## config.mk

```make
export PLATFORM = ihp-sg13g2
export DESIGN_NAME = serial_subtractor
export DESIGN_NICKNAME = d
export VERILOG_FILES = /design/src/rtl/serial_sub_pkg.sv /design/src/rtl/serial_subtractor_fs.sv /design/src/rtl/serial_subtractor.sv
export SDC_FILE = /design/constraint.sdc
export NUM_CORES = 1
export LEC_CHECK = 0
export BUFFER_PORTS_ARGS = -buffer_cell sg13g2_buf_2
export CAP_MARGIN = 10
export CORE_MARGIN = 25
export CORE_UTILIZATION = 45
export DETAILED_ROUTE_END_ITERATION = 6
export PLACE_DENSITY = 0.76
export SETUP_SLACK_MARGIN = 0.15
export SYNTH_ARGS = -nofsm -noshare
export SYNTH_HDL_FRONTEND = slang
export SYNTH_SLANG_ARGS = --single-unit
export TNS_END_PERCENT = 30
```

## constraint.sdc

```tcl
create_clock -name clk -period 1.55 [get_ports clk]
set_clock_uncertainty 0.15 [all_clocks]
set_input_delay 0.3875 -clock clk [delete_from_list [all_inputs] [get_ports clk]]
set_output_delay 0.3875 -clock clk [all_outputs]
set_load 0.02 [all_outputs]
```

## src/rtl/serial_sub_pkg.sv

```systemverilog
// rtl/serial_sub_pkg.sv - shared definitions for bit-serial ALU blocks
// Purpose: FSM state encoding and the counter-width helper for serial datapaths.
// Ports: none (package).
package serial_sub_pkg;

  typedef enum logic {
    S_IDLE = 1'b0,
    S_RUN  = 1'b1
  } state_e;

  // Bits needed to count 0..n-1; never returns less than 1 so a
  // two-bit operand still gets a usable counter.
  function automatic int cnt_width(input int n);
    int w;
    w = 1;
    for (int i = 0; i < 31; i++) begin
      if ((1 << w) < n) w = w + 1;
    end
    return w;
  endfunction

endpackage

```

## src/rtl/serial_subtractor_fs.sv

```systemverilog
// rtl/serial_subtractor_fs.sv - half and full subtractor cells
// Purpose: one-bit subtract cells used by the serial subtract engine.
// Ports (half_subtractor): x, y in; diff = x^y, bout = ~x&y out.
// Ports (full_subtractor): x, y, bin in; diff = x^y^bin, bout = borrow out.
module half_subtractor (
  input  logic x,
  input  logic y,
  output logic diff,
  output logic bout
);

  assign diff = x ^ y;
  assign bout = ~x & y;

endmodule

module full_subtractor (
  output logic diff,
  output logic bout,
  input  logic x,
  input  logic y,
  input  logic bin
);

  logic d1;
  logic b1;
  logic b2;

  half_subtractor u_hs0 (
    .x    (x),
    .y    (y),
    .diff (d1),
    .bout (b1)
  );

  // Second stage borrows only when x==y, giving ~(x^y)&bin.
  half_subtractor u_hs1 (
    .x    (d1),
    .y    (bin),
    .diff (diff),
    .bout (b2)
  );

  assign bout = b1 | b2;

endmodule

```

## src/rtl/serial_subtractor.sv

```systemverilog
// rtl/serial_subtractor.sv - bit-serial A - B - bin engine, LSB first
// Purpose: accepts operands on start while ready, resolves one bit per clock
//   through a single full_subtractor, then presents diff/bout with a done pulse.
// Ports: clk, rst_n (async active-low); start, a, b, bin in;
//   ready, busy, done, diff, bout out (all registered or decoded from state).
module serial_subtractor
  import serial_sub_pkg::*;
#(
  parameter int WIDTH = 8
) (
  input  logic             clk,
  input  logic             rst_n,
  input  logic             start,
  input  logic [WIDTH-1:0] a,
  input  logic [WIDTH-1:0] b,
  input  logic             bin,
  output logic             ready,
  output logic             busy,
  output logic             done,
  output logic [WIDTH-1:0] diff,
  output logic             bout
);

  localparam int CW = cnt_width(WIDTH);
  localparam logic [CW-1:0] CNT_LAST = CW'(WIDTH - 1);

  state_e           state_q,  state_d;
  logic [WIDTH-1:0] a_sr_q,   a_sr_d;
  logic [WIDTH-1:0] b_sr_q,   b_sr_d;
  logic [WIDTH-1:0] res_sr_q, res_sr_d;
  logic             brw_q,    brw_d;
  logic [CW-1:0]    cnt_q,    cnt_d;
  logic [WIDTH-1:0] diff_q,   diff_d;
  logic             bout_q,   bout_d;
  logic             done_q,   done_d;

  logic cell_d;
  logic cell_bo;

  full_subtractor u_fs (
    .diff (cell_d),
    .bout (cell_bo),
    .x    (a_sr_q[0]),
    .y    (b_sr_q[0]),
    .bin  (brw_q)
  );

  always_comb begin
    state_d  = state_q;
    a_sr_d   = a_sr_q;
    b_sr_d   = b_sr_q;
    res_sr_d = res_sr_q;
    brw_d    = brw_q;
    cnt_d    = cnt_q;
    diff_d   = diff_q;
    bout_d   = bout_q;
    done_d   = 1'b0;

    case (state_q)
      S_IDLE: begin
        if (start) begin
          a_sr_d  = a;
          b_sr_d  = b;
          brw_d   = bin;
          cnt_d   = '0;
          state_d = S_RUN;
        end
      end
      S_RUN: begin
        a_sr_d   = a_sr_q >> 1;
        b_sr_d   = b_sr_q >> 1;
        // New bit enters at the MSB so after WIDTH shifts bit 0 is the LSB result.
        res_sr_d = (res_sr_q >> 1) | {cell_d, {(WIDTH-1){1'b0}}};
        brw_d    = cell_bo;
        if (cnt_q == CNT_LAST) begin
          // Result is committed only here so diff/bout stay stable during RUN.
          diff_d  = res_sr_d;
          bout_d  = cell_bo;
          done_d  = 1'b1;
          state_d = S_IDLE;
        end else begin
          cnt_d = cnt_q + 1'b1;
        end
      end
      default: state_d = S_IDLE;
    endcase
  end

  always_ff @(posedge clk or negedge rst_n) begin
    if (!rst_n) begin
      state_q  <= S_IDLE;
      a_sr_q   <= '0;
      b_sr_q   <= '0;
      res_sr_q <= '0;
      brw_q    <= 1'b0;
      cnt_q    <= '0;
      diff_q   <= '0;
      bout_q   <= 1'b0;
      done_q   <= 1'b0;
    end else begin
      state_q  <= state_d;
      a_sr_q   <= a_sr_d;
      b_sr_q   <= b_sr_d;
      res_sr_q <= res_sr_d;
      brw_q    <= brw_d;
      cnt_q    <= cnt_d;
      diff_q   <= diff_d;
      bout_q   <= bout_d;
      done_q   <= done_d;
    end
  end

  assign ready = (state_q == S_IDLE);
  assign busy  = (state_q == S_RUN);
  assign done  = done_q;
  assign diff  = diff_q;
  assign bout  = bout_q;

endmodule
```

======== Word level (Yosys, flattened, before mapping) ========
Cells that the tools add are included.
storage, ports and cells
  bits in registers ....................... 39
  latch bits .............................. 0
  memory bits (writable) .................. 0
  memory bits (read-only) ................. 0
  input port bits ......................... 20
  output and inout bits ................... 12
  memories ................................ 0
cells by class
  $add $sub $neg .......................... 1
  multiply operators ...................... 0
  divide/modulo/power cells ............... 0
  $lt $le $gt $ge ......................... 0
  equal/unequal tests ..................... 3
  shifts and indexed selects .............. 0
  multiplexer cells ....................... 14
  bitwise operators ....................... 9
  reductions and logical operators ........ 2
operators with widths
  kind                                                           count
  8-bit case mux with 2 select lines                             2
  8-bit two-way mux                                              2
  7-bit by 8-bit bitwise OR with 8-bit output                    1
  3-bit two-way mux                                              2
  3-bit case mux with 2 select lines                             1
  1-bit two-way mux                                              5
  2-bit != test, second input constant                           2
  1-bit case mux with 2 select lines                             2
  2-bit AND reduction                                            2
  3-bit by 1-bit adder with 3-bit output, second input constant  1
  3-bit equality test, second input constant                     1
  1-bit inverter                                                 3
  1-bit bitwise AND                                              2
  1-bit bitwise XOR                                              2
  1-bit bitwise OR                                               1

======== Logic depth before layout (Yosys ltp) ========
Gate-level depths: netlist (run 1).
  word-level depth ........................ 5
  mapped depth ............................ 5
  mapped depth without buffers ............ 3

======== By module ========
A second synthesis (run 1) with hierarchy kept.
second synthesis, totals
  cells, all modules ...................... 153
  area, all modules ....................... 3004.6 um^2
modules (own cells, without submodules)
  module             instances  cells each  area each (um^2)
  serial_subtractor  1          148         2948.4
  half_subtractor    2          2           23.6
  full_subtractor    1          1           9.1

======== Worst setup path before layout (run 1) ========
OpenSTA, ideal clock, no wires.
  path kind ............................... input -> register
  from .................................... input start
  to ...................................... register a_sr_q[0]
  arrival ................................. 0.787 ns
  data required time ...................... 1.272 ns
  slack ................................... 0.485 ns
  stages .................................. 5
  buffers on the path ..................... 2
  cell sequence ........................... buf_4 buf_2 and2_1 a21oi_1 o21ai_1
between the ends
  cells in the longest elaborated chain, start to end .. 1
RTL lines
  element                  RTL line                  source
  from (decl)              serial_subtractor.sv:13   input logic start,
  2-bit != test (no line)  --
  to (signal assigned)     serial_subtractor.sv:102  a_sr_q <= a_sr_d;
  to (decl)                serial_subtractor.sv:28   logic [WIDTH-1:0] a_sr_q, a_sr_d;
Every way passes these cells.
A chain may end at the register's enable or synchronous reset.

======== Final worst setup path (run 1) ========
  from .................................... register state_q (netlist: busy)
  to ...................................... output busy
RTL lines
  element                 RTL line                  source
  from (decl)             serial_subtractor.sv:27   state_e state_q, state_d;
  from (signal assigned)  serial_subtractor.sv:101  state_q <= state_d;
  to (decl)               serial_subtractor.sv:18   output logic busy,
No word-level cell between the ends.

==> impl_results.md, run 1 <==
- Period minus WS final: about 1.3 ns
- Most common cell after layout, fill and taps aside: dfrbpq_1
- GRT Resource Usage Total: approximately 4.3%
- Fin Setup TNS: 0 ns
- Max-slew headroom: around nine tenths
- CP Max Fanout: 8
- Most frequent cells in the layout: dfrbpq_1 (38), buf_2 (32), a21oi_1 (21)
- Core Area: ~0.0064 mm^2
- Critical-path cell list: buf_2 -> buf_2
- ANT cells: 0
- CP max-delay cell: dfrbpq_1
- Die Width: about 130 um
- CTS Root Cell: buf_4
- Postcts setup bufs: 0
- H-tree depth: 3
- Fmax achieved: 0.799 GHz
- Row count: 21
- Hold WC Path Type: reg -> reg
- Critical Path RT: 1.01 ns
- Max-slew violations: 0
- Vias in the first global route: 1269
- Syn avg cell area: 20.3 um^2
- Top cell type's share of synthesized area: just over 60%
- # fillers: 364
- Nets: 217
- Max-fanout violation count: 0
- Total iterations of the first detailed-routing run: 4
- Yosys warns: 1
- Post-DP HPWL: about 3.9 mm
- Outcome: complete, no violations
- Tap cells: 0
- Unique cell type count in the Yosys netlist: 19
- Hold WS: 0.142 ns
- Final hold vios: 0
- Final setup violation count: 0
- Flops & latches, synth: 38
- Critical path startpoint category: flip-flop
- Post-route ant nets: 0
- Worst Setup Path Type: reg -> out
- Clock tree buffer depth: 2
- CP Capture Type: output pin
- Ranking of synthesized cells by area: dfrbpq_1 (62%), mux2_1 (11%), a21oi_1 (6.3%), nand2_1 (4.6%), and2_1 (4.5%)
- Initial antenna violation count: 0
- CTS hold repair buffers: 0
- Util after Layout: 53.5%
- Worst skew pair latency: 0.23 ns
- Max-cap violations: 0
- Global-route wire length before repair: just over 8 mm
- Cells after synthesis: 148
- DP Cell Count: 186
- Synth area leader: dfrbpq_1
- Die area: 0.0174 mm^2
- Crit-path leading delay family: buffers and inverters
- Share of layout cells above drive strength 1: 21.8%
- Worst path max stage delay: about 0.21 ns
- Critical Path Most Common Cell: buf_2
- Synth-to-Final Area Change: 14.6%
- Seq/Total Area, Yosys: 61.9%
- CTS Sinks: 38
- Final Non-Filler Cells: 197
- Starting Density: 46.7%
- DRC errors left: 0
- Via count: 1160
- Period utilization: 80.7%
- Max IR drop VDD: 2.88 mV
- Worst-margin pin slew: 0.237 ns
- GRT overflow: 0
- Gpl congestion: 0.503
- DR vias/cell: 5.89
- Mapped cell area: 0.00301 mm^2
- DIE HEIGHT: 132 um
- Largest net degree at the start of global routing: 9
- Count of input and output buffers: 31
- P per Cell Area: between 900 and 1000 mW/mm^2
- Initial DRC count: 104
- Clock transition at path regs: around 0.040 ns
- Total Routed Length: 4.98 mm
- CTS tree: done
- Number of buffers and inverters on the critical path: 2
- CP arrival: 0.71 ns
- Leakage: 205 nW
- I/O Pins: 32
- Overall Power: 0.00339 W
- RSZ-0062 raised after global routing: false
- Syn_nets: 168
- DR WL/cell: 25.3 um
- CTS Buf Count: 9
- Post-CTS sizing: 0
==> sequential cells by signal, summed over array words and instances, names as in the netlist <==
signal	cells
diff	8
brw_q	1
cnt_q	3
bout	1
b_sr_q	8
a_sr_q	8
res_sr_q	7
busy	1
done	1
==> logic make-up (layout without fill, tap and decap cells) <==
family                 after synthesis  in the layout  share of synthesized area (%)
XOR/XNOR                             2              2                          0.965
AND/OR/NAND/NOR                     43             43                           11.6
flip-flops                          38             38                           61.9
multiplexers                        18             18                           10.9
AO/OA/AOI/OAI                       35             35                           10.6
buffers and inverters               12             61                           4.16
==> where the power goes <==
part,internal (W),switching [W]
Combinational,0.000429,0.000399
Clock,0.000216,0.000217
Sequential,0.00195,0.000175
Total,0.00259,0.000791
==> worst reg2reg max path, stage delays in order, from the launching register on <==
cell	delay, ns
dfrbpq_1	0.21
buf_1	0.16
buf_1	0.18
buf_1	0.19
nand2_1	0.09
o21ai_1	0.05
==> cell usage after synthesis <==
library cell	instances
a21oi_1	21
and2_1	15
buf_1	3
buf_2	3
buf_4	2
buf_8	1
dfrbpq_1	38
inv_1	1
inv_2	1
inv_4	1
mux2_1	18
nand2_1	19
nand3_1	1
nand4_1	1
nor2_1	5
nor3_1	1
o21ai_1	14
or2_1	1
xnor2_1	2
==> stage by stage <==
stage,instance area (um^2),setup slack [ns]
after global routing,3450,0.225
after floorplan,3010,0.485
after detailed placement,3300,0.339
after global placement,3300,0.371
final,3450,0.299
after CTS,3450,0.202
==> cell type report <==
cell class              count  area (um^2)  share of cell area [%]
multi-input cells          98         1020                    29.6
clock buffers               9          131                    3.79
clock inverters             2         10.9                   0.316
inverters                   3         23.6                   0.684
flip-flops and latches     38         1860                    54.0
repair buffers             47          399                    11.6
==> worst paths after layout <==
path | start | end | slack (ns) | cells past startpoint
max | busy | busy | 0.30 | 2
min | a_sr_q[5] | a_sr_q[4] | 0.14 | 2
max reg2reg | busy | b_sr_q[6] | 0.39 | 5
min reg2reg | a_sr_q[5] | a_sr_q[4] | 0.14 | 2
max in group asynchronous | rst_n | diff[7] | 0.69 | 2
min in group asynchronous | rst_n | a_sr_q[2] | 0.25 | 1
==> routing by layer <==
metal	wire (um)	global-route usage [%]	up-vias	share of wire, %
Metal4	94	0	0	1.9
Metal1	-	-	626	-
Metal3	2400	7.30	26	48
Metal5	0	0	-	0
Metal2	2490	10.3	508	50
Note: power is estimated with default switching activity, not from simulation.
==> inputs of run 2 (changes only) <==
- clock period: 1.55 -> 1.3 ns (I/O delays scaled with it)
==> impl_results.md, run 2 (synthesized netlist as in run 1, its figures left out) <==
- P per Cell Area: 1170 mW/mm^2
- CTS Root Cell: buf_4
- DR WL/cell: 24.9 um
- FF-to-FF Start: busy
- Final setup violation count: 0
- Logic pwr share: 24.8%
- DR vias/cell: 5.69
- Pre-CTS WS: 0.146 ns
- Register Area: 0.00186 mm^2
- Placed Instance Area: 0.00331 mm^2
- Largest net degree at the start of global routing: 9
- Metal2 WL: between 2 and 3 mm
- Worst-margin pin slew: 0.227 ns
- GRT overflow: 0
- DRC errors left: 0
- Most common cell after layout, fill and taps aside: dfrbpq_1
- GRT Resource Usage Total: 4.16%
- Outcome: complete, no violations
- Global-route wire length before repair: 7.88 mm
- Worst setup margin: 0.198 ns
- Initial antenna violation count: 0
- Count of input and output buffers: 31
- Critical path startpoint category: flip-flop
- Worst Setup Path Type: reg -> out
- RSZ-0062 raised after global routing: true
- Fin Setup TNS: 0 ns
- Nets: 219
- Die Width: 132 um
- Starting Density: 46.7%
- Share of layout cells above drive strength 1: 22.6%
- Final Instance Area: about 0.0035 mm^2
- CP Max Fanout: 8
- # fillers: 350
- Post-DP HPWL: 3.93 mm
- Total Routed Length: 4.96 mm
- Period minus WS final: 1.10 ns
- Max-slew headroom: 90.9%
- Metal4 WL post-DR: roughly 58 um
- Crit. Startpoint: busy
- Metal3 WL: 2.27 mm
- I/O Pins: 32
- Number of buffers and inverters on the critical path: 2
- Max IR drop VDD: 14.9 mV
- Gpl congestion: 0.504
- Clock share of power: between 10% and 20%
- Max-fanout violation count: 0
- Internal power: between 0.003 and 0.004 W
- Initial DRC count: 49
- Hold WS: 0.125 ns
- Worst hold start: a[7]
- Net Sw Power: 0.000947 W
- Flop pwr share: a little over three fifths
- CTS hold repair buffers: 0
- Multi-input logic area: 0.00102 mm^2
- Clock tree buffer depth: 2
- CTS Buf Count: 9
- Final hold vios: 0
- Leakage: 206 nW
- CP arrival: 0.63 ns
- Vias in the first global route: roughly 1300
- Clock transition at path regs: ~0.040 ns
- Die area: 0.0174 mm^2
- ANT cells: 0
- Max-cap violations: 0
- Fmax achieved: between 0.9 and 1 GHz
- CP Capture Type: output pin
- Synth-to-Final Area Change: 15.7%
- Worst path max stage delay: 0.21 ns
- H-tree depth: 3
- Total iterations of the first detailed-routing run: 4
- CP max-delay cell: dfrbpq_2
- Hold Crit Depth: 3
- Worst-case reg-to-reg path depth: 5
- Crit-path leading delay family: flip-flops
- Core Area: about 0.0064 mm^2
- Critical-path cell list: buf_8 -> buf_2
- Most frequent cells in the layout: dfrbpq_1 (37), buf_2 (32), a21oi_1 (21)
- CTS Sinks: 38
- Post-route ant nets: 0
- Reg2reg end: b_sr_q[6]
- Critical Path RT: ~0.82 ns
- Reg2reg setup slack: 0.20 ns
- Via count: 1133
- CTS tree: done
- Row count: 21
- Sw frac: 23.3%
- Tap cells: 0
- Hold WC Path Type: in -> reg
- Worst skew pair latency: 0.22 ns
- DIE HEIGHT: about 130 um
- Hold EP: a_sr_q[7]
- Max-slew violations: 0
- Period utilization: 84.7%
## run 2: cell types whose count changed in the layout (fill, tap and decap cells not counted), sizes merged
cell,before,now
buf,56,58
## run 2: final cells by class
cell class              instances  share of cell area (%)
repair buffers                 49                    12.4
flip-flops and latches         38                    53.5
inverters                       3                   0.678
multi-input cells              98                    29.4
clock buffers                   9                    3.75
clock inverters                 2                   0.313
## run 2: worst register-to-register path, stage by stage (launching register included)
cell and delay, ns:
dfrbpq_2 0.21, buf_1 0.13, buf_1 0.17, buf_1 0.19, nand2_1 0.07, o21ai_1 0.05
## run 2: worst max-delay path by stage
stage	endpoint	depth (start not counted)
after detailed placement	diff[0]	3
final	busy	2
after floorplan	bout	5
after global placement	diff[0]	3
after global routing	b_sr_q[4]	5
after CTS	diff[0]	3
## run 2: layer usage
layer / global-route usage [%] / vias up / share of wire (%)
Metal1: - / 634 / -
Metal2: 10.5 / 485 / 53
Metal3: 6.61 / 14 / 46
Metal4: 0 / 0 / 1.2
Metal5: 0 / - / 0
## run 2: metrics by stage
| step | power (W) | utilization [%] | cells |
|---|---|---|---|
| floorplan | 0.00325 | - | 148 |
| global placement | 0.00351 | 51.5 | 187 |
| detailed placement | 0.00356 | 51.5 | 187 |
| CTS | 0.00411 | 54.0 | 199 |
| global route | 0.00430 | 54.0 | 199 |
| finish | 0.00407 | 54.0 | 199 |
## run 2: what timing repair did
action / in CTS / in global routing
resized for setup: 3 / 1
setup buffers: 1 / 0
setup endpoints to repair: 8 / 11
## run 2: power by group through the flow
stage	sequential (W)	combinational [W]	clock, W
floorplan	0.00259	0.000652	0
global placement	0.00254	0.000967	0
detailed placement	0.00257	0.000990	0
CTS	0.00255	0.00103	0.000537
global route	0.00259	0.00112	0.000579
finish	0.00254	0.00101	0.000518
==> inputs of run 3 (changes only) <==
- clock period: 1.3 -> 1.1 ns (I/O delays scaled with it)
==> impl_results.md, run 3 (synthesized netlist as in run 1, its figures left out) <==
- Outcome: complete, no violations
- Share of layout cells above drive strength 1: 27.5%
- Fin Setup TNS: 0 ns
- Clock tree buffer depth: 2
- Critical path startpoint category: flip-flop
- Period minus WS final: 1.02 ns
- Most frequent cells in the layout: dfrbpq_1 (36), buf_2 (33), a21oi_1 (21)
- Period utilization: 92.7%
- Overall Power: just over 0.005 W
- CP Max Fanout: 4
- Tap cells: 0
- Reg2reg end: diff[7]
- Vias in the first global route: 1339
- Largest net degree at the start of global routing: 9
- Via count: 1217
- Post-DP HPWL: roughly 4.2 mm
- CTS Root Cell: buf_4
- Row count: 21
- Max-slew headroom: 92.1%
- Hold Crit Depth: 3
- Max IR drop VDD: 24.6 mV
- ANT cells: 0
- # fillers: roughly 360
- DR WL/cell: 25.3 um
- Total Routed Length: 5.34 mm
- CTS Buf Count: 9
- Worst Setup Path Type: reg -> out
- Clock transition at path regs: 0.04 ns
- Starting Density: 46.7%
- Max-fanout violation count: 0
- DIE HEIGHT: 132 um
- Total iterations of the first detailed-routing run: 4
- Max-slew violations: 0
- Core Area: ~0.0064 mm^2
- H-tree depth: 3
- Final Non-Filler Cells: 211
- P per Cell Area: 1370 mW/mm^2
- GRT Resource Usage Total: 4.56%
- CTS tree: done
- Final Instance Area: between 0.003 and 0.004 mm^2
- DRC errors left: 0
- DP Cell Count: around 190
- Synth-to-Final Area Change: 23.5%
- Global-route wire length before repair: 8.50 mm
- Nets: roughly 230
- Worst-margin pin slew: 0.199 ns
- Gpl congestion: 0.497
- Reg2reg setup slack: 0.10 ns
- Worst skew pair latency: 0.23 ns
- Placed Instance Area: 0.00345 mm^2
- Final hold vios: 0
- Hold EP: b_sr_q[7]
- CP arrival: 0.59 ns
- Die area: approximately 0.017 mm^2
- Initial antenna violation count: 0
- Critical Path RT: about 0.67 ns
- Register Area: 0.00187 mm^2
- Fmax achieved: 0.980 GHz
- Die Width: around 130 um
- Initial DRC count: between 60 and 70
- Hold WC Path Type: in -> reg
- CTS Sinks: 38
- DR vias/cell: 5.77
- Multi-input logic area: 0.00102 mm^2
- FF-to-FF Start: cnt_q[0]
- Final setup violation count: 0
- Most common cell after layout, fill and taps aside: dfrbpq_1
- Post-route ant nets: 0
- I/O Pins: 32
- Max-cap violations: 0
- Worst-case reg-to-reg path depth: 4
- CTS hold repair buffers: 0
- CP Capture Type: output pin
- Count of input and output buffers: 31
- Leakage: 192 nW
- GRT overflow: 0
- RSZ-0062 raised after global routing: true
- Worst hold start: b[7]
-- run 3: worst max-delay path by stage --
stage / from / endpoint / slack [ns]
after floorplan: start / a_sr_q[0] / 0.15
after global placement: start / b_sr_q[5] / 0.08
after detailed placement: start / b_sr_q[5] / 0.03
after CTS: busy / ready / 0.06
after global routing: busy / ready / 0.03
final: busy / ready / 0.08
-- run 3: where the power goes --
group	switching [W]	internal, W
combinational	0.000629	0.000761
sequential	0.000259	0.00275
clock	0.000327	0.000356
-- run 3: area by class of cell --
| class | count | share of cell area [%] |
|---|---|---|
| inverter | 3 | 0.879 |
| clock inverter | 2 | 0.293 |
| clock buffer | 14 | 4.49 |
| sequential | 38 | 50.2 |
| multi-input combinational | 98 | 27.5 |
| timing repair buffer | 56 | 16.7 |
-- run 3: timing repair --
action	CTS	global route
setup endpoints to repair	23	41
resized for setup	8	4
pin swaps	1	0
setup buffers	3	0
gates cloned	0	0
-- run 3: stage by stage --
stage / setup slack [ns] / hold slack [ns] / utilization, %
global placement: 0.0753 / 0.126 / 53.6
finish: 0.0800 / 0.0738 / 57.7
CTS: 0.0645 / 0.0608 / 57.5
detailed placement: 0.0263 / 0.138 / 53.6
floorplan: 0.147 / 0.113 / -
global route: 0.0281 / 0.0523 / 57.7
-- run 3: metal layers --
| layer | global-route usage [%] | wire [um] | vias up |
|---|---|---|---|
| Metal5 | 0 | 0 | - |
| Metal4 | 0 | 54 | 0 |
| Metal3 | 7.14 | 2370 | 13 |
| Metal2 | 11.6 | 2920 | 548 |
| Metal1 | - | - | 656 |
-- run 3: worst max-delay path, cell delays in order, from the launching register on --
cell	delay [ns]
dfrbpq_2	0.20
buf_8	0.08
inv_4	0.03
buf_8	0.07
